The PDK used here is ASAP7 with modified .lib files: the timing, capacitance and power values were changed, while the .lef, .gds and wire RC files are unchanged. All results below are for the modified .lib, and differ from what the original PDK gives.

===== config.mk =====
export PLATFORM = asap7
export DESIGN_NAME = motor_ramp_scheduler
export DESIGN_NICKNAME = d
export VERILOG_FILES = /design/src/rtl/motor_ramp_scheduler.sv
export SDC_FILE = /design/constraint.sdc
export NUM_CORES = 1
export LEC_CHECK = 0
export ABC_AREA = 1
export BUFFER_PORTS_ARGS = -buffer_cell BUFx3_ASAP7_75t_R
export CORE_MARGIN = 1
export CORE_UTILIZATION = 30
export CORNER = WC
export DETAILED_ROUTE_END_ITERATION = 12
export PLACE_DENSITY = 0.46
export SLEW_MARGIN = 20
export SYNTH_ARGS = -nofsm -noshare
export SYNTH_HDL_FRONTEND = slang
export SYNTH_SLANG_ARGS = --single-unit
export WC_NLDM_LIB_FILES = /design/modified/asap7sc7p5t_AO_RVT_SS_nldm_211120.lib /design/modified/asap7sc7p5t_INVBUF_RVT_SS_nldm_220122.lib /design/modified/asap7sc7p5t_OA_RVT_SS_nldm_211120.lib /design/modified/asap7sc7p5t_SIMPLE_RVT_SS_nldm_211120.lib /design/modified/asap7sc7p5t_SEQ_RVT_SS_nldm_220123.lib

===== constraint.sdc =====
# times in ps, capacitances in fF
create_clock -name clk -period 510 [get_ports clk]
set_input_delay 102 -clock clk [delete_from_list [all_inputs] [get_ports clk]]
set_output_delay 102 -clock clk [all_outputs]
set_load 0.5 [all_outputs]

===== src/rtl/motor_ramp_scheduler.sv =====
// rtl/motor_ramp_scheduler.sv - set-point front-end that slews duty and sequences safe reversal per motor channel
// Optional command watchdog: define MOTOR_RAMP_WATCHDOG_EN.
module motor_ramp_scheduler #(
  parameter int NUM_MOTORS = 6,
  parameter int IDX_W      = 3,
  parameter int RAMP_DIV   = 50000,
  parameter int HOLD_TICKS = 20,
  parameter int WDT_TICKS  = 500
) (
  input  logic                    clk,
  input  logic                    reset_n,
  input  logic                    cmd_valid,
  output logic                    cmd_ready,
  input  logic [IDX_W-1:0]        cmd_motor,
  input  logic                    cmd_dir,
  input  logic                    cmd_on,
  input  logic [4:0]              cmd_duty,
  input  logic                    estop,
  output logic                    cmd_err,
  output logic [NUM_MOTORS-1:0]   mot_dir,
  output logic [NUM_MOTORS-1:0]   mot_on,
  output logic [5*NUM_MOTORS-1:0] mot_duty,
  output logic [NUM_MOTORS-1:0]   settled,
  output logic                    wdt_tripped
);

  localparam int PW = $clog2(RAMP_DIV);

  typedef enum logic [1:0] {ST_OFF, ST_RUN, ST_HOLD} ch_state_t;

  if (RAMP_DIV < 2 || HOLD_TICKS < 1 || HOLD_TICKS > 255 || WDT_TICKS < 1 ||
      (1 << IDX_W) < NUM_MOTORS) begin : g_param_check
    $error("motor_ramp_scheduler: illegal parameter set");
  end

  ch_state_t             st_q     [NUM_MOTORS];
  ch_state_t             st_d     [NUM_MOTORS];
  logic [4:0]            duty_q   [NUM_MOTORS];
  logic [4:0]            duty_d   [NUM_MOTORS];
  logic [7:0]            hold_q   [NUM_MOTORS];
  logic [7:0]            hold_d   [NUM_MOTORS];
  logic [4:0]            tgt_duty_q [NUM_MOTORS];
  logic [NUM_MOTORS-1:0] on_q, on_d, dir_q, dir_d;
  logic [NUM_MOTORS-1:0] tgt_on_q, tgt_dir_q;

  logic [PW-1:0] pre_q;
  logic          tick;
  logic          accept;
  logic          idx_ok;
  logic          wdt_fire;

  assign cmd_ready = reset_n && !estop;
  assign accept    = cmd_valid && cmd_ready;
  assign idx_ok    = int'(cmd_motor) < NUM_MOTORS;
  assign tick      = (pre_q == PW'(RAMP_DIV - 1));

  always_ff @(posedge clk or negedge reset_n) begin
    if (!reset_n) begin
      pre_q   <= '0;
      cmd_err <= 1'b0;
    end else begin
      pre_q   <= tick ? '0 : pre_q + PW'(1);
      cmd_err <= accept && !idx_ok;
    end
  end

`ifdef MOTOR_RAMP_WATCHDOG_EN
  localparam int WW = $clog2(WDT_TICKS + 1);
  logic [WW-1:0] wdt_cnt_q;
  logic          wdt_trip_q;

  // Counter saturates at WDT_TICKS so a trip fires only once per silent period.
  assign wdt_fire    = !accept && tick && (wdt_cnt_q == WW'(WDT_TICKS - 1));
  assign wdt_tripped = wdt_trip_q;

  always_ff @(posedge clk or negedge reset_n) begin
    if (!reset_n) begin
      wdt_cnt_q  <= '0;
      wdt_trip_q <= 1'b0;
    end else if (accept) begin
      wdt_cnt_q <= '0;
      if (idx_ok) wdt_trip_q <= 1'b0;
    end else if (wdt_fire) begin
      wdt_cnt_q  <= WW'(WDT_TICKS);
      wdt_trip_q <= 1'b1;
    end else if (tick && wdt_cnt_q < WW'(WDT_TICKS - 1)) begin
      wdt_cnt_q <= wdt_cnt_q + WW'(1);
    end
  end
`else
  assign wdt_fire    = 1'b0;
  assign wdt_tripped = 1'b0;
`endif

  always_ff @(posedge clk or negedge reset_n) begin
    if (!reset_n) begin
      tgt_on_q  <= '0;
      tgt_dir_q <= '0;
      for (int k = 0; k < NUM_MOTORS; k++) tgt_duty_q[k] <= 5'd0;
    end else begin
      for (int k = 0; k < NUM_MOTORS; k++) begin
        if (estop) begin
          tgt_on_q[k] <= 1'b0;
        end else if (accept && idx_ok && cmd_motor == IDX_W'(k)) begin
          tgt_on_q[k]   <= cmd_on;
          tgt_dir_q[k]  <= cmd_dir;
          tgt_duty_q[k] <= cmd_duty;
        end else if (wdt_fire) begin
          tgt_on_q[k] <= 1'b0;
        end
      end
    end
  end

  // Channel FSMs read the targets registered before this edge, so a command
  // landing on a tick edge only takes effect at the following tick.
  always_comb begin
    for (int k = 0; k < NUM_MOTORS; k++) begin
      st_d[k]   = st_q[k];
      duty_d[k] = duty_q[k];
      hold_d[k] = hold_q[k];
      on_d[k]   = on_q[k];
      dir_d[k]  = dir_q[k];
      if (estop) begin
        st_d[k]   = ST_OFF;
        duty_d[k] = 5'd0;
        hold_d[k] = 8'd0;
        on_d[k]   = 1'b0;
      end else if (tick) begin
        unique case (st_q[k])
          ST_OFF: begin
            on_d[k]   = 1'b0;
            duty_d[k] = 5'd0;
            if (tgt_on_q[k]) begin
              dir_d[k] = tgt_dir_q[k];
              on_d[k]  = 1'b1;
              st_d[k]  = ST_RUN;
            end
          end
          ST_RUN: begin
            if (tgt_on_q[k] && tgt_dir_q[k] == dir_q[k]) begin
              if (duty_q[k] < tgt_duty_q[k])      duty_d[k] = duty_q[k] + 5'd1;
              else if (duty_q[k] > tgt_duty_q[k]) duty_d[k] = duty_q[k] - 5'd1;
            end else if (duty_q[k] == 5'd0) begin
              on_d[k]   = 1'b0;
              hold_d[k] = 8'(HOLD_TICKS - 1);
              st_d[k]   = ST_HOLD;
            end else begin
              duty_d[k] = duty_q[k] - 5'd1;
            end
          end
          ST_HOLD: begin
            on_d[k]   = 1'b0;
            duty_d[k] = 5'd0;
            if (hold_q[k] == 8'd0) begin
              if (tgt_on_q[k]) begin
                dir_d[k] = tgt_dir_q[k];
                on_d[k]  = 1'b1;
                st_d[k]  = ST_RUN;
              end else begin
                st_d[k] = ST_OFF;
              end
            end else begin
              hold_d[k] = hold_q[k] - 8'd1;
            end
          end
          default: st_d[k] = ST_OFF;
        endcase
      end
    end
  end

  always_ff @(posedge clk or negedge reset_n) begin
    if (!reset_n) begin
      on_q  <= '0;
      dir_q <= '0;
      for (int k = 0; k < NUM_MOTORS; k++) begin
        st_q[k]   <= ST_OFF;
        duty_q[k] <= 5'd0;
        hold_q[k] <= 8'd0;
      end
    end else begin
      on_q  <= on_d;
      dir_q <= dir_d;
      for (int k = 0; k < NUM_MOTORS; k++) begin
        st_q[k]   <= st_d[k];
        duty_q[k] <= duty_d[k];
        hold_q[k] <= hold_d[k];
      end
    end
  end

  assign mot_on  = on_q;
  assign mot_dir = dir_q;

  always_comb begin
    mot_duty = '0;
    settled  = '0;
    for (int k = 0; k < NUM_MOTORS; k++) begin
      mot_duty[5*k +: 5] = duty_q[k];
      settled[k] = (st_q[k] != ST_HOLD) && (on_q[k] == tgt_on_q[k]) &&
                   (duty_q[k] == (tgt_on_q[k] ? tgt_duty_q[k] : 5'd0)) &&
                   (!tgt_on_q[k] || dir_q[k] == tgt_dir_q[k]);
    end
  end

endmodule

===== asap7_excerpts/config.mk =====
# Excerpt of asap7/config.mk
# A value set with ?= is a default, which the design's own settings replace.
export DONT_USE_CELLS          = *x1p*_ASAP7* *xp*_ASAP7*
export DONT_USE_CELLS          += SDF* ICG*
export IO_PLACER_H             ?= M4
export IO_PLACER_V             ?= M5
export PLACE_DENSITY ?= 0.60
export MIN_ROUTING_LAYER       ?= M2
export MIN_CLK_ROUTING_LAYER   ?= M4
export MAX_ROUTING_LAYER       ?= M7

===== asap7_excerpts/tech.lef =====
# Excerpt of asap7/lef/asap7_tech_1x_201209.lef
LAYER M2
  TYPE ROUTING ;
  DIRECTION HORIZONTAL ;
  WIDTH 0.018 ;
  PITCH 0.045 0.036 ;
END M2
LAYER M3
  TYPE ROUTING ;
  DIRECTION VERTICAL ;
  PITCH 0.036 ;
  WIDTH 0.018 ;
END M3
LAYER M4
  TYPE ROUTING ;
  DIRECTION HORIZONTAL ;
  PITCH 0.048 ;
  WIDTH 0.024 ;
END M4
LAYER M5
  TYPE ROUTING ;
  DIRECTION VERTICAL ;
  PITCH 0.048 ;
  WIDTH 0.024 ;
END M5
LAYER M6
  TYPE ROUTING ;
  DIRECTION HORIZONTAL ;
  PITCH 0.064 ;
  WIDTH 0.032 ;
END M6
LAYER M7
  TYPE ROUTING ;
  DIRECTION VERTICAL ;
  PITCH 0.064 ;
  WIDTH 0.032 ;
  TYPE ROUTING ;
  DIRECTION VERTICAL ;
END M7
# Excerpt of asap7/lef/asap7sc7p5t_28_R_1x_220121a.lef
SITE asap7sc7p5t
  CLASS CORE ;
  SIZE 0.054 BY 0.270 ;
END asap7sc7p5t

===== asap7_excerpts/setRC.tcl =====
# Excerpt of asap7/setRC.tcl
# kohm/um and fF/um, for estimates until the routed wires are extracted.
set_layer_rc -layer M2 -resistance 4.62311E-02 -capacitance 1.84542E-01
set_layer_rc -layer M3 -resistance 3.63251E-02 -capacitance 1.53955E-01
set_layer_rc -layer M4 -resistance 2.03083E-02 -capacitance 1.89434E-01
set_layer_rc -layer M5 -resistance 1.93005E-02 -capacitance 1.71593E-01
set_layer_rc -layer M6 -resistance 1.18619E-02 -capacitance 1.76146E-01
set_layer_rc -layer M7 -resistance 1.25311E-02 -capacitance 1.47030E-01
set_wire_rc -signal -resistance 3.23151E-02 -capacitance 1.73323E-01
set_wire_rc -clock -resistance 5.13971E-02 -capacitance 1.44549E-01

===== asap7_excerpts/modified/cells.lib =====
/* Modified .lib (not the original ASAP7 values) */
/* Excerpt of the modified library that the flow read. It holds, for a selection of cell families,
   the type with the most total area after synthesis of run 1. Some cells of the worst setup path
   after synthesis of run 1 are included. Some of that path's arcs have their delay table, with only
   the index points near the path's slews and loads. The other tables are samples, cut to their
   first index points. All files have the units and conditions of the first. Other cells, attributes
   and tables are omitted. */
/* /design/modified/asap7sc7p5t_AO_RVT_SS_nldm_211120.lib (modified) */
library (asap7sc7p5t_AO_RVT_SS_nldm_211120) {
  delay_model : table_lookup;
  capacitive_load_unit (1,ff);
  leakage_power_unit : "1pW";
  time_unit : "1ps";
  voltage_unit : "1V";
  nom_voltage : 0.63;
  lu_table_template (delay_template_7x7_x1) {
    variable_1 : input_net_transition;
    variable_2 : total_output_net_capacitance;
  }
  power_lut_template (power_template_7x7_x1) {
    variable_1 : input_transition_time;
    variable_2 : total_output_net_capacitance;
  }
  cell (AO21x1_ASAP7_75t_R) {
    area : 0.08748;
    leakage_power () {
      value : 2297.62;
    }
    pin (Y) {
      direction : output;
      function : "(A1 * A2) + (B)";
      timing () {
        related_pin : "A1";
        timing_sense : positive_unate;
        timing_type : combinational;
        cell_rise (delay_template_7x7_x1) {
          index_1 ("5, 10");
          index_2 ("0.72, 1.44, 2.88");
          values ( \
            "16.4354, 19.9327, 26.3762", \
            "17.2764, 20.7758, 27.2183" \
          );
        }
      }
      internal_power () {
        related_pin : "B";
        when : "(!A1 * !A2)";
        rise_power (power_template_7x7_x1) {
          index_1 ("5, 10");
          index_2 ("0.72, 1.44");
          values ( \
            "0.078439, 0.0810122", \
            "0.0761669, 0.0788396" \
          );
        }
      }
    }
    pin (A1) {
      direction : input;
      capacitance : 0.493926;
    }
    pin (A2) {
      direction : input;
      capacitance : 0.507122;
    }
    pin (B) {
      direction : input;
      capacitance : 0.507975;
    }
  }
}
/* /design/modified/asap7sc7p5t_INVBUF_RVT_SS_nldm_220122.lib (modified) */
library (asap7sc7p5t_INVBUF_RVT_SS_nldm_211120) {
  lu_table_template (delay_template_7x7_x1) {
    variable_1 : input_net_transition;
    variable_2 : total_output_net_capacitance;
  }
  cell (BUFx4f_ASAP7_75t_R) {
    area : 0.11664;
    pin (Y) {
      direction : output;
      function : "A";
      timing () {
        related_pin : "A";
        timing_sense : positive_unate;
        timing_type : combinational;
        cell_rise (delay_template_7x7_x1) {
          index_1 ("10, 20, 40");
          index_2 ("5.76, 11.52, 23.04");
          values ( \
            "29.0207, 38.3016, 56.2807", \
            "32.6412, 41.8407, 59.8258", \
            "39.0583, 48.248, 66.2591" \
          );
        }
      }
    }
    pin (A) {
      direction : input;
      capacitance : 0.92964;
    }
  }
  cell (BUFx6f_ASAP7_75t_R) {
    area : 0.1458;
    leakage_power () {
      value : 7977.37;
    }
    pin (Y) {
      direction : output;
      function : "A";
    }
    pin (A) {
      direction : input;
      capacitance : 1.09686;
    }
  }
  cell (INVx1_ASAP7_75t_R) {
    area : 0.04374;
    leakage_power () {
      value : 558.655;
    }
    pin (Y) {
      direction : output;
      function : "!A";
    }
    pin (A) {
      direction : input;
      capacitance : 0.567191;
    }
  }
  cell (INVx2_ASAP7_75t_R) {
    area : 0.05832;
    pin (Y) {
      direction : output;
      function : "!A";
      timing () {
        related_pin : "A";
        timing_sense : negative_unate;
        timing_type : combinational;
        cell_fall (delay_template_7x7_x1) {
          index_1 ("10, 20, 40, 80");
          index_2 ("2.88, 5.76, 11.52");
          values ( \
            "10.5306, 16.2326, 27.4848", \
            "13.6047, 19.2871, 30.5633", \
            "18.4944, 25.5232, 36.8786", \
            "25.297, 35.0783, 49.282" \
          );
        }
      }
    }
    pin (A) {
      direction : input;
      capacitance : 1.08717;
    }
  }
}
/* /design/modified/asap7sc7p5t_OA_RVT_SS_nldm_211120.lib (modified) */
library (asap7sc7p5t_OA_RVT_SS_nldm_211120) {
  lu_table_template (delay_template_7x7_x1) {
    variable_1 : input_net_transition;
    variable_2 : total_output_net_capacitance;
  }
  power_lut_template (power_template_7x7_x1) {
    variable_1 : input_transition_time;
    variable_2 : total_output_net_capacitance;
  }
  cell (OA211x2_ASAP7_75t_R) {
    area : 0.11664;
    pin (Y) {
      direction : output;
      function : "(A1 * B * C) + (A2 * B * C)";
      timing () {
        related_pin : "A1";
        timing_sense : positive_unate;
        timing_type : combinational;
        cell_rise (delay_template_7x7_x1) {
          index_1 ("10, 20");
          index_2 ("1.44, 2.88");
          values ( \
            "21.964, 25.6087", \
            "23.6223, 27.2777" \
          );
        }
      }
    }
    pin (A1) {
      direction : input;
      capacitance : 0.466094;
    }
    pin (A2) {
      direction : input;
      capacitance : 0.495845;
    }
    pin (B) {
      direction : input;
      capacitance : 0.37589;
    }
    pin (C) {
      direction : input;
      capacitance : 0.386411;
    }
  }
  cell (OAI21x1_ASAP7_75t_R) {
    area : 0.11664;
    leakage_power () {
      value : 1947.39;
    }
    pin (Y) {
      direction : output;
      function : "(!A1 * !A2) + (!B)";
      internal_power () {
        related_pin : "B";
        when : "(!A1 * A2)";
        rise_power (power_template_7x7_x1) {
          index_1 ("5, 10, 20");
          index_2 ("0.72, 1.44");
          values ( \
            "0.213457, 0.216127", \
            "0.209663, 0.212328", \
            "0.204546, 0.208136" \
          );
        }
      }
    }
    pin (A1) {
      direction : input;
      capacitance : 1.05909;
    }
    pin (A2) {
      direction : input;
      capacitance : 0.900598;
    }
    pin (B) {
      direction : input;
      capacitance : 1.20259;
    }
  }
}
/* /design/modified/asap7sc7p5t_SIMPLE_RVT_SS_nldm_211120.lib (modified) */
library (asap7sc7p5t_SIMPLE_RVT_SS_nldm_211120) {
  lu_table_template (delay_template_7x7_x1) {
    variable_1 : input_net_transition;
    variable_2 : total_output_net_capacitance;
  }
  cell (AND2x2_ASAP7_75t_R) {
    area : 0.08748;
    leakage_power () {
      value : 2122.95;
    }
    pin (Y) {
      direction : output;
      function : "(A * B)";
    }
    pin (A) {
      direction : input;
      capacitance : 0.536995;
    }
    pin (B) {
      direction : input;
      capacitance : 0.588466;
    }
  }
  cell (AND3x1_ASAP7_75t_R) {
    area : 0.08748;
    pin (Y) {
      direction : output;
      function : "(A * B * C)";
      timing () {
        related_pin : "C";
        timing_sense : positive_unate;
        timing_type : combinational;
        cell_rise (delay_template_7x7_x1) {
          index_1 ("10, 20, 40");
          index_2 ("1.44, 2.88");
          values ( \
            "23.941, 29.8841", \
            "25.1305, 31.0712", \
            "27.3335, 33.262" \
          );
        }
      }
    }
    pin (A) {
      direction : input;
      capacitance : 0.658402;
    }
    pin (B) {
      direction : input;
      capacitance : 0.61336;
    }
    pin (C) {
      direction : input;
      capacitance : 0.612412;
    }
  }
  cell (NAND2x1_ASAP7_75t_R) {
    area : 0.08748;
    leakage_power () {
      value : 805.721;
    }
    pin (Y) {
      direction : output;
      function : "(!A) + (!B)";
      timing () {
        related_pin : "B";
        timing_sense : negative_unate;
        timing_type : combinational;
        cell_rise (delay_template_7x7_x1) {
          index_1 ("10, 20, 40");
          index_2 ("1.44, 2.88, 5.76");
          values ( \
            "13.9958, 20.9885, 34.7388", \
            "16.5166, 23.5815, 37.4125", \
            "21.7469, 29.0246, 42.7929" \
          );
        }
      }
    }
    pin (A) {
      direction : input;
      capacitance : 1.08213;
    }
    pin (B) {
      direction : input;
      capacitance : 1.0816;
    }
  }
  cell (NOR2x1_ASAP7_75t_R) {
    area : 0.08748;
    leakage_power () {
      value : 1041.45;
    }
    pin (Y) {
      direction : output;
      function : "(!A * !B)";
      timing () {
        related_pin : "A";
        timing_sense : negative_unate;
        timing_type : combinational;
        cell_rise (delay_template_7x7_x1) {
          index_1 ("5, 10");
          index_2 ("0.72, 1.44, 2.88");
          values ( \
            "11.2952, 15.0618, 22.5127", \
            "12.6172, 16.4117, 23.8933" \
          );
        }
      }
    }
    pin (A) {
      direction : input;
      capacitance : 0.902597;
    }
    pin (B) {
      direction : input;
      capacitance : 0.917428;
    }
  }
  cell (OR3x1_ASAP7_75t_R) {
    area : 0.08748;
    leakage_power () {
      value : 985.427;
    }
    pin (Y) {
      direction : output;
      function : "(A) + (B) + (C)";
      timing () {
        related_pin : "A";
        timing_sense : positive_unate;
        timing_type : combinational;
        cell_rise (delay_template_7x7_x1) {
          index_1 ("5, 10, 20");
          index_2 ("0.72, 1.44, 2.88");
          values ( \
            "11.743, 14.7179, 20.4185", \
            "12.8076, 15.7971, 21.5245", \
            "14.9306, 17.9043, 23.5666" \
          );
        }
      }
    }
    pin (A) {
      direction : input;
      capacitance : 0.67549;
    }
    pin (B) {
      direction : input;
      capacitance : 0.628411;
    }
    pin (C) {
      direction : input;
      capacitance : 0.629052;
    }
  }
  cell (TIEHIx1_ASAP7_75t_R) {
    area : 0.04374;
    leakage_power () {
      value : 1.01567;
    }
    pin (H) {
      direction : output;
      function : "1";
    }
  }
  cell (XOR2x2_ASAP7_75t_R) {
    area : 0.16038;
    leakage_power () {
      value : 2863.63;
    }
    pin (Y) {
      direction : output;
      function : "(A * !B) + (!A * B)";
      timing () {
        related_pin : "A";
        timing_sense : positive_unate;
        timing_type : combinational;
        when : "!B";
        cell_rise (delay_template_7x7_x1) {
          index_1 ("5, 10, 20");
          index_2 ("1.44, 2.88, 5.76");
          values ( \
            "17.8181, 21.1115, 26.786", \
            "18.6038, 21.8902, 27.5607", \
            "19.9572, 23.2435, 28.9049" \
          );
        }
      }
    }
    pin (A) {
      direction : input;
      capacitance : 1.11838;
    }
    pin (B) {
      direction : input;
      capacitance : 1.18953;
    }
  }
}
/* /design/modified/asap7sc7p5t_SEQ_RVT_SS_nldm_220123.lib (modified) */
library (asap7sc7p5t_SEQ_RVT_SS_nldm_220123) {
  lu_table_template (delay_template_7x7) {
    variable_1 : input_net_transition;
    variable_2 : total_output_net_capacitance;
  }
  power_lut_template (passive_power_template_7x1) {
    variable_1 : input_transition_time;
  }
  cell (DFFASRHQNx1_ASAP7_75t_R) {
    area : 0.37908;
    leakage_power () {
      value : 3684.04;
    }
    pin (QN) {
      direction : output;
      function : "IQN";
      timing () {
        related_pin : "CLK";
        timing_sense : non_unate;
        timing_type : rising_edge;
        cell_rise (delay_template_7x7) {
          index_1 ("5, 10, 20");
          index_2 ("0.72, 1.44");
          values ( \
            "49.7713, 55.1377", \
            "50.987, 56.3631", \
            "53.4411, 58.8223" \
          );
        }
      }
    }
    pin (CLK) {
      direction : input;
      capacitance : 0.455681;
      internal_power () {
        when : "(!D * !RESETN * !SETN * !QN)";
        rise_power (passive_power_template_7x1) {
          index_1 ("5, 10");
          values ( \
            "0.137974, 0.136952" \
          );
        }
      }
    }
    pin (D) {
      direction : input;
      capacitance : 0.554202;
    }
    pin (RESETN) {
      direction : input;
      capacitance : 0.739226;
    }
    pin (SETN) {
      direction : input;
      capacitance : 1.07773;
    }
    ff (IQN,IQNN) {
      clear : "!SETN";
      clocked_on : "CLK";
      next_state : "!D";
      preset : "!RESETN";
    }
  }
}

The following results are with the modified .lib, not the original.
# The excerpt's cells in the synthesized netlist of run 1
[synth_cell_usage]
columns = ["lib_cell", "n", "total_area_um2"]
rows = [
  ["DFFASRHQNx1", 161, 61.032],
  ["OAI21x1", 248, 28.927],
  ["AO21x1", 117, 10.235],
  ["AND2x2", 116, 10.148],
  ["XOR2x2", 57, 9.142],
  ["INVx1", 192, 8.398],
  ["AND3x1", 93, 8.136],
  ["NOR2x1", 74, 6.474],
  ["NAND2x1", 70, 6.124],
  ["OR3x1", 22, 1.925],
  ["BUFx6f", 11, 1.604],
  ["INVx2", 27, 1.575],
  ["OA211x2", 6, 0.700],
  ["BUFx4f", 2, 0.233],
  ["TIEHIx1", 1, 0.044],
  ["types not in the excerpt (27)", 163, 19.814],
  ["total", 1360, 174.508],
]

# Slew, load and delay along the worst setup path after synthesis of run 1
# No wires, ideal clock.
[synth_launch]
path_type = "register to output"
launch_clk_at_ps = 0.0
[synth_path_arcs]
columns = ["lib_cell", "arc", "edge_in_out", "input_slew_ps", "fanout", "load_cap_fF", "cell_delay_ps"]
rows = [
  ["DFFASRHQNx1", "CLK->QN", "rise->rise", 0.0, 1, 0.93, 50.1],
  ["BUFx4f", "A->Y", "rise->rise", 22.0, 6, 5.77, 33.3],
  ["INVx2", "A->Y", "rise->fall", 25.4, 4, 3.38, 16.0],
  ["NAND2x1", "B->Y", "fall->rise", 17.7, 2, 1.81, 17.8],
  ["AND3x1", "C->Y", "rise->rise", 29.1, 3, 2.23, 29.4],
  ["AND4x1", "D->Y", "rise->rise", 23.5, 1, 0.46, 25.9],
  ["OA211x2", "A1->Y", "rise->rise", 11.3, 1, 0.50, 19.8],
  ["BUFx2", "A->Y", "rise->rise", 9.0, 1, 0.50, 21.6],
]
[synth_capture]
t_arrival_ps = 213.8
required_ps = 408.0
setup_slack_ps = 194.2

The following results are with the modified .lib, not the original.
==> metrics.yaml, run 1 <==
outcome:
  status: "finished clean"
sta:
  fin_setup_tns_ps: 0
  rsz0062_at_grt: "false"
  fmax_ghz: 2.20
  maxSlewViolCount: 0
  tightest_slew_ps: 218
  hold_viol_final: 0
  min_period_ps: 454
  finalSetupViolCount: 0
  skew_ps: 9.03
  maxSlewHeadroom: 0.319
  hold-worst-slack_ps: 18.5
  min_period_over_period: 0.890
cts:
  cts_num_sinks: 161
  cts_tree: "done"
  clkLatencyLatePin_ps: 113
  cts_buffer_depth: 2
  clk_pin_slew_ps: 19
  cts_htree_levels: 4
  cts_made_buffers: 17
  ctsResizeCount: 0
  cts_setup_buffers: 0
  root_buffer: "BUFx8"
layout:
  area_delta_synth_final_pct: 12.0
  final_nets: 1577
  diodes: 0
  mostFrequentLayoutCell: "OAI21x1"
  final_cells: 1754
  drive_gt1_frac: 0.235
  mostFrequentLayoutCells: "OAI21x1, INVx1, DFFASRHQNx1, TIEHIx1, AO21x1"
detailed_routing:
  wirelength_um: 3880
  drtIter0Drc: 238
  antenna_left: 0
  drt_pass1_iterations: 4
  via_per_inst: 6.99
  num_vias: 12265
  wl_per_cell_um: 2.21
  drcViolationCount: 0
setup_path:
  path_cells: "INVx2, NAND2x1, AND3x1, AND4x1, OA211x2, BUFx3"
  critPathTopFamily: "flip-flops"
  cp_num_cells: 6
  slowest_delay_ps: 85
  worstSetupPathType: "reg2out"
  slowest_stage: "DFFASRHQNx1"
  critPathRequiredTime_ps: 408
  r2r_cells: 8
  critPathCaptureType: "output port"
  cp-start-kind: "register"
  crit_buf_inv: 2
  cp_data_arrival_time_ps: 352
  cp_max_fo: 6
placed_design:
  io_buffers: 63
  place_inst: 1721
  dp_hpwl_um: 2880
  gp_congestion: 0.560
job:
  drv_cap: 0
pwr:
  ir_drop_mv: 1.84
  total_power_uw: 748
  power.density_mw_per_mm2: 3830
  p_leak_nw: 2360
hold_path:
  holdCritPathClass: "in2reg"
  holdPathStages: 2
global_route:
  grt_pass1_wl_um: 6030
  gr-total-overflow: 0
  grt_pass1_vias: 11183
  grt_max_degree: 61
  grt_use_total: 0.0711
floorplanning:
  die_w_um: 26.1
  design.core.area_sq_um: 579
  core.rowCount: 89
  die_area_sq_um: 682
  ios: 65
  die_y_um: 26.1
  start_util: 0.302
yosys:
  async_flop_share: 1.00
  synth.distinct_cells: 42
  synth_cells: 1360
  synth_warnings: 1
  avgSynthCellArea_sq_um: 0.128
  ys_seq_area_frac: 0.350
  synth_ff_type: "DFFASRHQNx1"
  syn-cell-area_sq_um: 175
  yosys_register_bits: 161
final cells by class:
cell class              instances  area [sq um]
clock inverters                 8          1.17
inverters                     227          10.7
clock buffers                  24          6.68
fillers                      2849           383
repair buffers                 70          6.25
well taps                     178          5.19
flip-flops and latches        161          61.0
multi-input cells             924          97.3
tie cells                     162          7.09
stage by stage:
stage	instance area, sq um	util	worst slack [ps]
2_1_floorplan	182	-	194
6_report	195	0.338	56.2
3_5_place_dp	187	0.324	116
5_1_grt	195	0.338	37.0
4_1_cts	195	0.338	47.7
3_3_place_gp	187	0.324	119
power by group:
part	total, mW	switching (mW)	leakage [nW]	internal (mW)
Combinational	0.280	0.168	1840	0.111
Sequential	0.189	0.0369	301	0.152
Clock	0.278	0.139	212	0.139
Total	0.748	0.344	2360	0.402
Yosys cell counts, types with 3 or more instances:
cell         number  area share
BUFx12f           5      0.0075
NOR2x2            4      0.0033
OAI21x1         248        0.17
AOI21x1          25       0.017
NAND2x1          70       0.035
OR3x1            22       0.011
AND4x1           18       0.011
NOR2x1           74       0.037
AND3x1           93       0.047
OAI22x1           5      0.0042
BUFx2            14      0.0058
INVx3             4      0.0017
XNOR2x2          16       0.015
NAND3x1           6      0.0055
BUFx3            14      0.0070
AO21x1          117       0.059
AOI22x1           4      0.0033
AND3x2            4      0.0023
INVx2            27      0.0090
OR2x2             3      0.0015
OA22x2            3      0.0025
OA211x2           6      0.0040
BUFx6f           11      0.0092
DFFASRHQNx1     161        0.35
AND3x4            4      0.0047
OA21x2           14      0.0082
AND2x2          116       0.058
AND5x1            4      0.0027
INVx1           192       0.048
AND2x4            4      0.0033
XOR2x2           57       0.052
registers in the layout (all words and copies together) (netlist names), 6 cells and up:
signal      count
mot_on          6
tgt_on_q        6
tgt_dir_q       6
pre_q          16
mot_dir         6
tgt_duty_q     30
hold_q         48
mot_duty       30
st_q           12
path summary, 6_finish.rpt:
kind / start / endpoint / slack, ps
worst max-delay path: mot_duty[23] / settled[4] / 56
worst min-delay path: cmd_motor[1] / cmd_err / 19
worst max register to register: pre_q[12] / mot_duty[2] / 158
worst min register to register: tgt_dir_q[2] / mot_dir[2] / 54
max in group asynchronous: reset_n / mot_on[1] / 317
min in group asynchronous: reset_n / mot_duty[4] / 30
routing by layer:
| metal | part of all wire | wire length [um] | vias to the layer above | GRT usage |
|---|---|---|---|---|
| M7 | 0 | 0 | - | 0 |
| M6 | 0 | 0 | 0 | 0 |
| M5 | 0.015 | 57 | 0 | 0.0140 |
| M4 | 0.056 | 218 | 65 | 0.0228 |
| M3 | 0.49 | 1900 | 351 | 0.139 |
| M2 | 0.44 | 1710 | 7158 | 0.172 |
| M1 | - | - | 4691 | - |
timing repair:
action / in CTS / in global routing
hold buffers: 1 / 0
hold endpoints to repair: 3 / 0
setup endpoints to repair: 0 / 0
logic make-up after synthesis:
kind of cell / after synthesis / synth area share
compound gates: 426 / 0.267
xor+xnor: 73 / 0.0671
buf+inv: 273 / 0.0924
flops: 161 / 0.350
other cells: 2 / 0.000501
simple gates: 425 / 0.224
(Power assumes the default switching activity.)
==> run 2: changes to the inputs <==
==> constraint.sdc (replaced) <==
# times in ps, capacitances in fF
create_clock -name clk -period 430 [get_ports clk]
set_input_delay 86 -clock clk [delete_from_list [all_inputs] [get_ports clk]]
set_output_delay 86 -clock clk [all_outputs]
set_load 0.5 [all_outputs]
The following results are with the modified .lib, not the original.
==> metrics.yaml, run 2 (same netlist as run 1, synthesis figures left out) <==
setup_path:
  cp_max_fo: 3
  slowest_delay_ps: 72
  critPathRequiredTime_ps: 344
  cp-start-kind: "register"
  crit_top_cell: "BUFx6f"
  worstSetupPathType: "reg2out"
  rr_startpoint: "pre_q[0]"
  slowest_stage: "DFFASRHQNx1"
  critPathCaptureType: "output port"
  critPathLaunch: "mot_duty[0]"
  path_cells: "BUFx6f, NAND2x2, AND3x1, AND5x1, OA211x2, BUFx6f"
  cp_data_arrival_time_ps: 334
layout:
  largest_register_ff_count: 48
  final_nets: 1613
  mostFrequentLayoutCells: "OAI21x1, INVx1, DFFASRHQNx1, TIEHIx1, AO21x1"
  drive_gt1_frac: 0.259
  mostFrequentLayoutCell: "OAI21x1"
  max_flop_register: "hold_q"
  area_delta_synth_final_pct: 14.3
  diodes: 0
  nFillCells: 2816
  finish.utilization: 0.345
  final_cells: 1789
cts:
  cts_tree: "done"
  cts_htree_levels: 4
  clk_pin_slew_ps: 19
  cts_made_buffers: 17
  cts_buffer_depth: 2
  clkLatencyLatePin_ps: 114
  cts_num_sinks: 161
  root_buffer: "BUFx8"
sta:
  min_period_over_period: 0.977
  fmax_ghz: 2.38
  maxSlewViolCount: 0
  tightest_slew_ps: 175
  fin_setup_tns_ps: 0
  rsz0062_at_grt: "true"
  skew_ps: 9.48
  maxSlewHeadroom: 0.455
  finalSetupViolCount: 0
  hold_viol_final: 0
  min_period_ps: 420
  hold-worst-slack_ps: 14.5
floorplanning:
  die_area_sq_um: 682
  start_util: 0.302
  ios: 65
  die_w_um: 26.1
  die_y_um: 26.1
  core.rowCount: 89
  design.core.area_sq_um: 579
pwr:
  power.density_mw_per_mm2: 4570
  ir_drop_mv: 2.12
  p_int_uw: 505
  switchingPower_uw: 404
  p_leak_nw: 2530
  p_seq_frac: 0.247
  swShare: 0.443
  clkPwrFrac: 0.384
  pwr-share-comb: 0.369
  total_power_uw: 912
hold_path:
  holdCritPathClass: "in2reg"
  hold_start: "cmd_valid"
detailed_routing:
  antenna_left: 0
  drcViolationCount: 0
  wirelength_um: 3920
  via_per_inst: 6.98
  drt_pass1_iterations: 4
  num_vias: 12495
  wl_per_cell_um: 2.19
  drtIter0Drc: 196
global_route:
  grt_use_total: 0.0716
  grt_max_degree: 68
  grt_pass1_vias: 11088
  grt_pass1_wl_um: 6060
  gr-total-overflow: 0
outcome:
  status: "finished clean"
placed_design:
  io_buffers: 63
  dp_hpwl_um: 2880
  place_inst: 1722
  gp_congestion: 0.550
job:
  drv_cap: 0
run 2: changes by cell type in the layout (fill, tap and decap cells not counted), moves of 3 or more:
cell / previous run / this run
BUFx2: 3 / 6
AND3x1: 93 / 90
BUFx6f: 1 / 5
INVx5: 5 / 2
BUFx24: 2 / 5
INVx1: 192 / 185
INVx2: 27 / 34
AND3x2: 4 / 7
BUFx3: 67 / 98
BUFx4f: 3 / 0
run 2: layer usage:
metal  vias to the layer above  wire length [um]  global-route usage
M7                           -                 0                   0
M3                         449              1860               0.135
M4                          61               238              0.0208
M5                           0                63              0.0153
M1                        4761                 -                   -
M6                           0                 0                   0
M2                        7224              1750               0.180
run 2: repair_timing:
item,in CTS,in global routing
endpoints found under the hold margin,31,0
setup buffers,11,23
pin swaps,3,4
hold buffers,2,0
gates resized for setup,4,10
endpoints found under the setup margin,5,5
run 2: final timing paths:
kind                       slack, ps  cells past startpoint           end
max                               10                      6    settled[0]
min reg2reg                       52                      1    mot_dir[3]
min                               14                      3       cmd_err
min in group asynchronous         19                      2   mot_duty[2]
max reg2reg                       83                     10       st_q[3]
max in group asynchronous        259                      3  mot_duty[15]
run 2: cell type report:
cell class	count	area, sq um	share of cell area
inverters	227	10.8	0.0543
tie cells	162	7.09	0.0355
clock buffers	26	7.79	0.0390
clock inverters	5	0.365	0.00183
flip-flops and latches	161	61.0	0.306
well taps	178	5.19	0.0260
repair buffers	106	9.62	0.0483
multi-input cells	924	97.5	0.489
run 2: stage by stage:
step | cell area (sq um) | setup WS (ps)
2_1_floorplan | 182 | 130
3_3_place_gp | 188 | 71.1
3_5_place_dp | 188 | 69.1
4_1_cts | 197 | -2.84
5_1_grt | 199 | -6.08
6_report | 199 | 10.1
run 2: power groups by stage:
| stage | clock (mW) | sequential (mW) | combinational, mW |
|---|---|---|---|
| after floorplan | 0 | 0.215 | 0.300 |
| after global placement | 0 | 0.229 | 0.333 |
| after detailed placement | 0 | 0.228 | 0.334 |
| after CTS | 0.360 | 0.226 | 0.336 |
| after global routing | 0.372 | 0.229 | 0.358 |
| final | 0.350 | 0.226 | 0.336 |
run 2: critical path: cells and delay by family, from the launching register on:
kind / cells / cell delay [ps]
AOI/OAI and AO/OA: 1 / 25
buffers and inverters: 2 / 55
and+or+nand+nor: 3 / 69
DFF: 1 / 72
==> run 3: changes to the inputs <==
--- a/config.mk
+++ b/config.mk
@@ -5,13 +5,13 @@
 export SDC_FILE = /design/constraint.sdc
 export NUM_CORES = 1
 export LEC_CHECK = 0
-export ABC_AREA = 1
 export BUFFER_PORTS_ARGS = -buffer_cell BUFx3_ASAP7_75t_R
 export CORE_MARGIN = 1
 export CORE_UTILIZATION = 30
 export CORNER = WC
 export DETAILED_ROUTE_END_ITERATION = 12
 export PLACE_DENSITY = 0.46
+export RECOVER_POWER = 100
 export SLEW_MARGIN = 20
 export SYNTH_ARGS = -nofsm -noshare
 export SYNTH_HDL_FRONTEND = slang
The following results are with the modified .lib, not the original.
==> metrics.yaml, run 3 <==
hold_path:
  holdCritPathClass: "in2reg"
floorplanning:
  start_util: 0.303
  ios: 65
  die_y_um: 25.1
  die_w_um: 25.1
  die_area_sq_um: 630
  design.core.area_sq_um: 529
  core.rowCount: 85
placed_design:
  gp_congestion: 0.537
  place_inst: 1513
  io_buffers: 63
  placed_area_sq_um: 172
  dp_hpwl_um: 2590
pwr:
  p_leak_nw: 2270
  p_int_uw: 429
  p_seq_frac: 0.288
  switchingPower_uw: 301
  power.density_mw_per_mm2: 3950
  swShare: 0.411
  pwr-share-comb: 0.252
  ir_drop_mv: 1.94
  clkPwrFrac: 0.460
detailed_routing:
  drt_pass1_iterations: 4
  wl_per_cell_um: 2.26
  wirelength_um: 3650
  drtIter0Drc: 298
  drcViolationCount: 0
  via_per_inst: 7.31
  antenna_left: 0
  num_vias: 11822
yosys:
  synth.distinct_cells: 48
  yosys-top-cells-area: "DFFASRHQNx1, AO21x1, NAND2x1"
  synth_cells: 1198
  syn-cell-area_sq_um: 160
  synth_top_area_share: 0.381
  ys_top_cells_by_count: "DFFASRHQNx1, INVx1, AO21x1"
  synth.most_common_cell: "DFFASRHQNx1"
  synth_ff_type: "DFFASRHQNx1"
  async_flop_share: 1.00
  synth_warnings: 1
  avgSynthCellArea_sq_um: 0.134
  synth_top_cell_by_area: "DFFASRHQNx1"
  yosys_register_bits: 161
  ys_seq_area_frac: 0.381
sta:
  fin_setup_tns_ps: 0
  finalSetupViolCount: 0
  min_period_ps: 421
  rsz0062_at_grt: "true"
  maxSlewViolCount: 52
  tightest_slew_ps: 368
  fmax_ghz: 2.37
  min_period_over_period: 0.980
  hold_viol_final: 0
  skew_ps: 9.56
  maxSlewHeadroom: -0.150
global_route:
  grt_pass1_wl_um: 5650
  gr-usage-m4: 0.0147
  use_m2: 0.169
  m3_usage: 0.136
  grt-busiest-layer: "M2"
  gr-total-overflow: 0
  grt_max_degree: 84
  grt_pass1_vias: 10512
  grt_use_total: 0.0702
setup_path:
  critPathRequiredTime_ps: 344
  cp_data_arrival_time_ps: 336
  cp_max_fo: 2
  worstSetupPathType: "reg2out"
  cp-start-kind: "register"
  critPathCaptureType: "output port"
cts:
  cts_num_sinks: 161
  root_buffer: "BUFx8"
  cts_htree_levels: 4
  clkLatencyLatePin_ps: 112
  cts_buffer_depth: 2
  cts_tree: "done"
  clk_pin_slew_ps: 19
  cts_made_buffers: 17
outcome:
  status: "complete, but fails checks"
  violations: "max-slew violations"
layout:
  largest_register_ff_count: 48
  mostFrequentLayoutCells: "DFFASRHQNx1, TIEHIx1, INVx1"
  design_area_sq_um: 185
  area_delta_synth_final_pct: 15.8
  final_nets: 1448
  regArea_sq_um: 61.0
  multi_input_comb_area_sq_um: 85.0
  drive_gt1_frac: 0.287
  nFillCells: 2624
  diodes: 0
  max_flop_register: "hold_q"
  final_cells: 1617
job:
  drv_cap: 0
==> run 3: changes by cell type in the layout (fill, tap and decap cells not counted), sizes merged, moves of 23 or more <==
cell and delta:
AND2 -66, OR2 +23, OAI21 -196, BUF +44, OR3 +24, OA21 +42, AND3 -44, INV -83
XOR2 -39
==> run 3: worst paths after layout <==
path / start / to / slack (ps) / cells after the start
max: mot_duty[22] / settled[4] / 9 / 6
min: cmd_duty[2] / tgt_duty_q[27] / 15 / 2
max reg2reg: pre_q[5] / hold_q[43] / 12 / 8
min reg2reg: hold_q[39] / hold_q[39] / 51 / 1
max in group asynchronous: reset_n / mot_duty[18] / 40 / 3
min in group asynchronous: reset_n / mot_duty[20] / 67 / 2
==> run 3: area by class of cell <==
type                            instances  area share
Multi-Input combinational cell        798       0.458
Sequential cell                       161       0.329
Timing Repair Buffer                  156      0.0716
Tie cell                              162      0.0382
Clock buffer                           20      0.0357
Inverter                              138      0.0331
Tap cell                              170      0.0267
Clock inverter                         12     0.00716
==> run 3: logic make-up after synthesis <==
group | synth area share
AOI/OAI and AO/OA | 0.248
xor gates and xnor gates | 0.0361
adders and majority gates | 0.000819
buffers and inverters | 0.0891
DFF | 0.381
and+or+nand+nor | 0.244
other | 0.000546
==> run 3: repair_timing <==
| item | in CTS | in global routing |
|---|---|---|
| hold buffers | 2 | 0 |
| pin swaps | 0 | 18 |
| gates resized for setup | 1 | 11 |
| setup buffers | 41 | 29 |
| hold endpoints to repair | 1 | 0 |
| setup endpoints to repair | 6 | 6 |
==> run 3: stage by stage <==
stage / util / setup WS (ps) / power, mW / hold slack, ps
finish: 0.350 / 8.50 / 0.732 / 15.2
global route: 0.350 / -5.58 / 0.769 / 8.53
CTS: 0.346 / -4.11 / 0.734 / 10.2
global placement: 0.324 / 41.4 / 0.384 / 50.1
floorplan: - / 62.3 / 0.353 / 47.9
detailed placement: 0.324 / 37.4 / 0.384 / 50.8
==> run 3: metal layers <==
layer,vias up,wire [um]
M1,4474,-
M2,6849,1600
M3,433,1780
M4,66,168
M5,0,101
M6,0,0
M7,-,0
==> run 3: critical path, cell delays in order (launching register included) <==
cell         delay, ps
DFFASRHQNx1         70
XOR2x2              26
OR3x1               29
OR5x1               39
INVx1               10
OA222x2             28
BUFx6f              20
==> run 3: power groups by stage <==
stage	clock network [mW]	registers, mW	logic [mW]
after global routing	0.358	0.213	0.197
final	0.337	0.211	0.185
after CTS	0.345	0.212	0.176
after detailed placement	0	0.219	0.166
after global placement	0	0.219	0.165
after floorplan	0	0.206	0.147
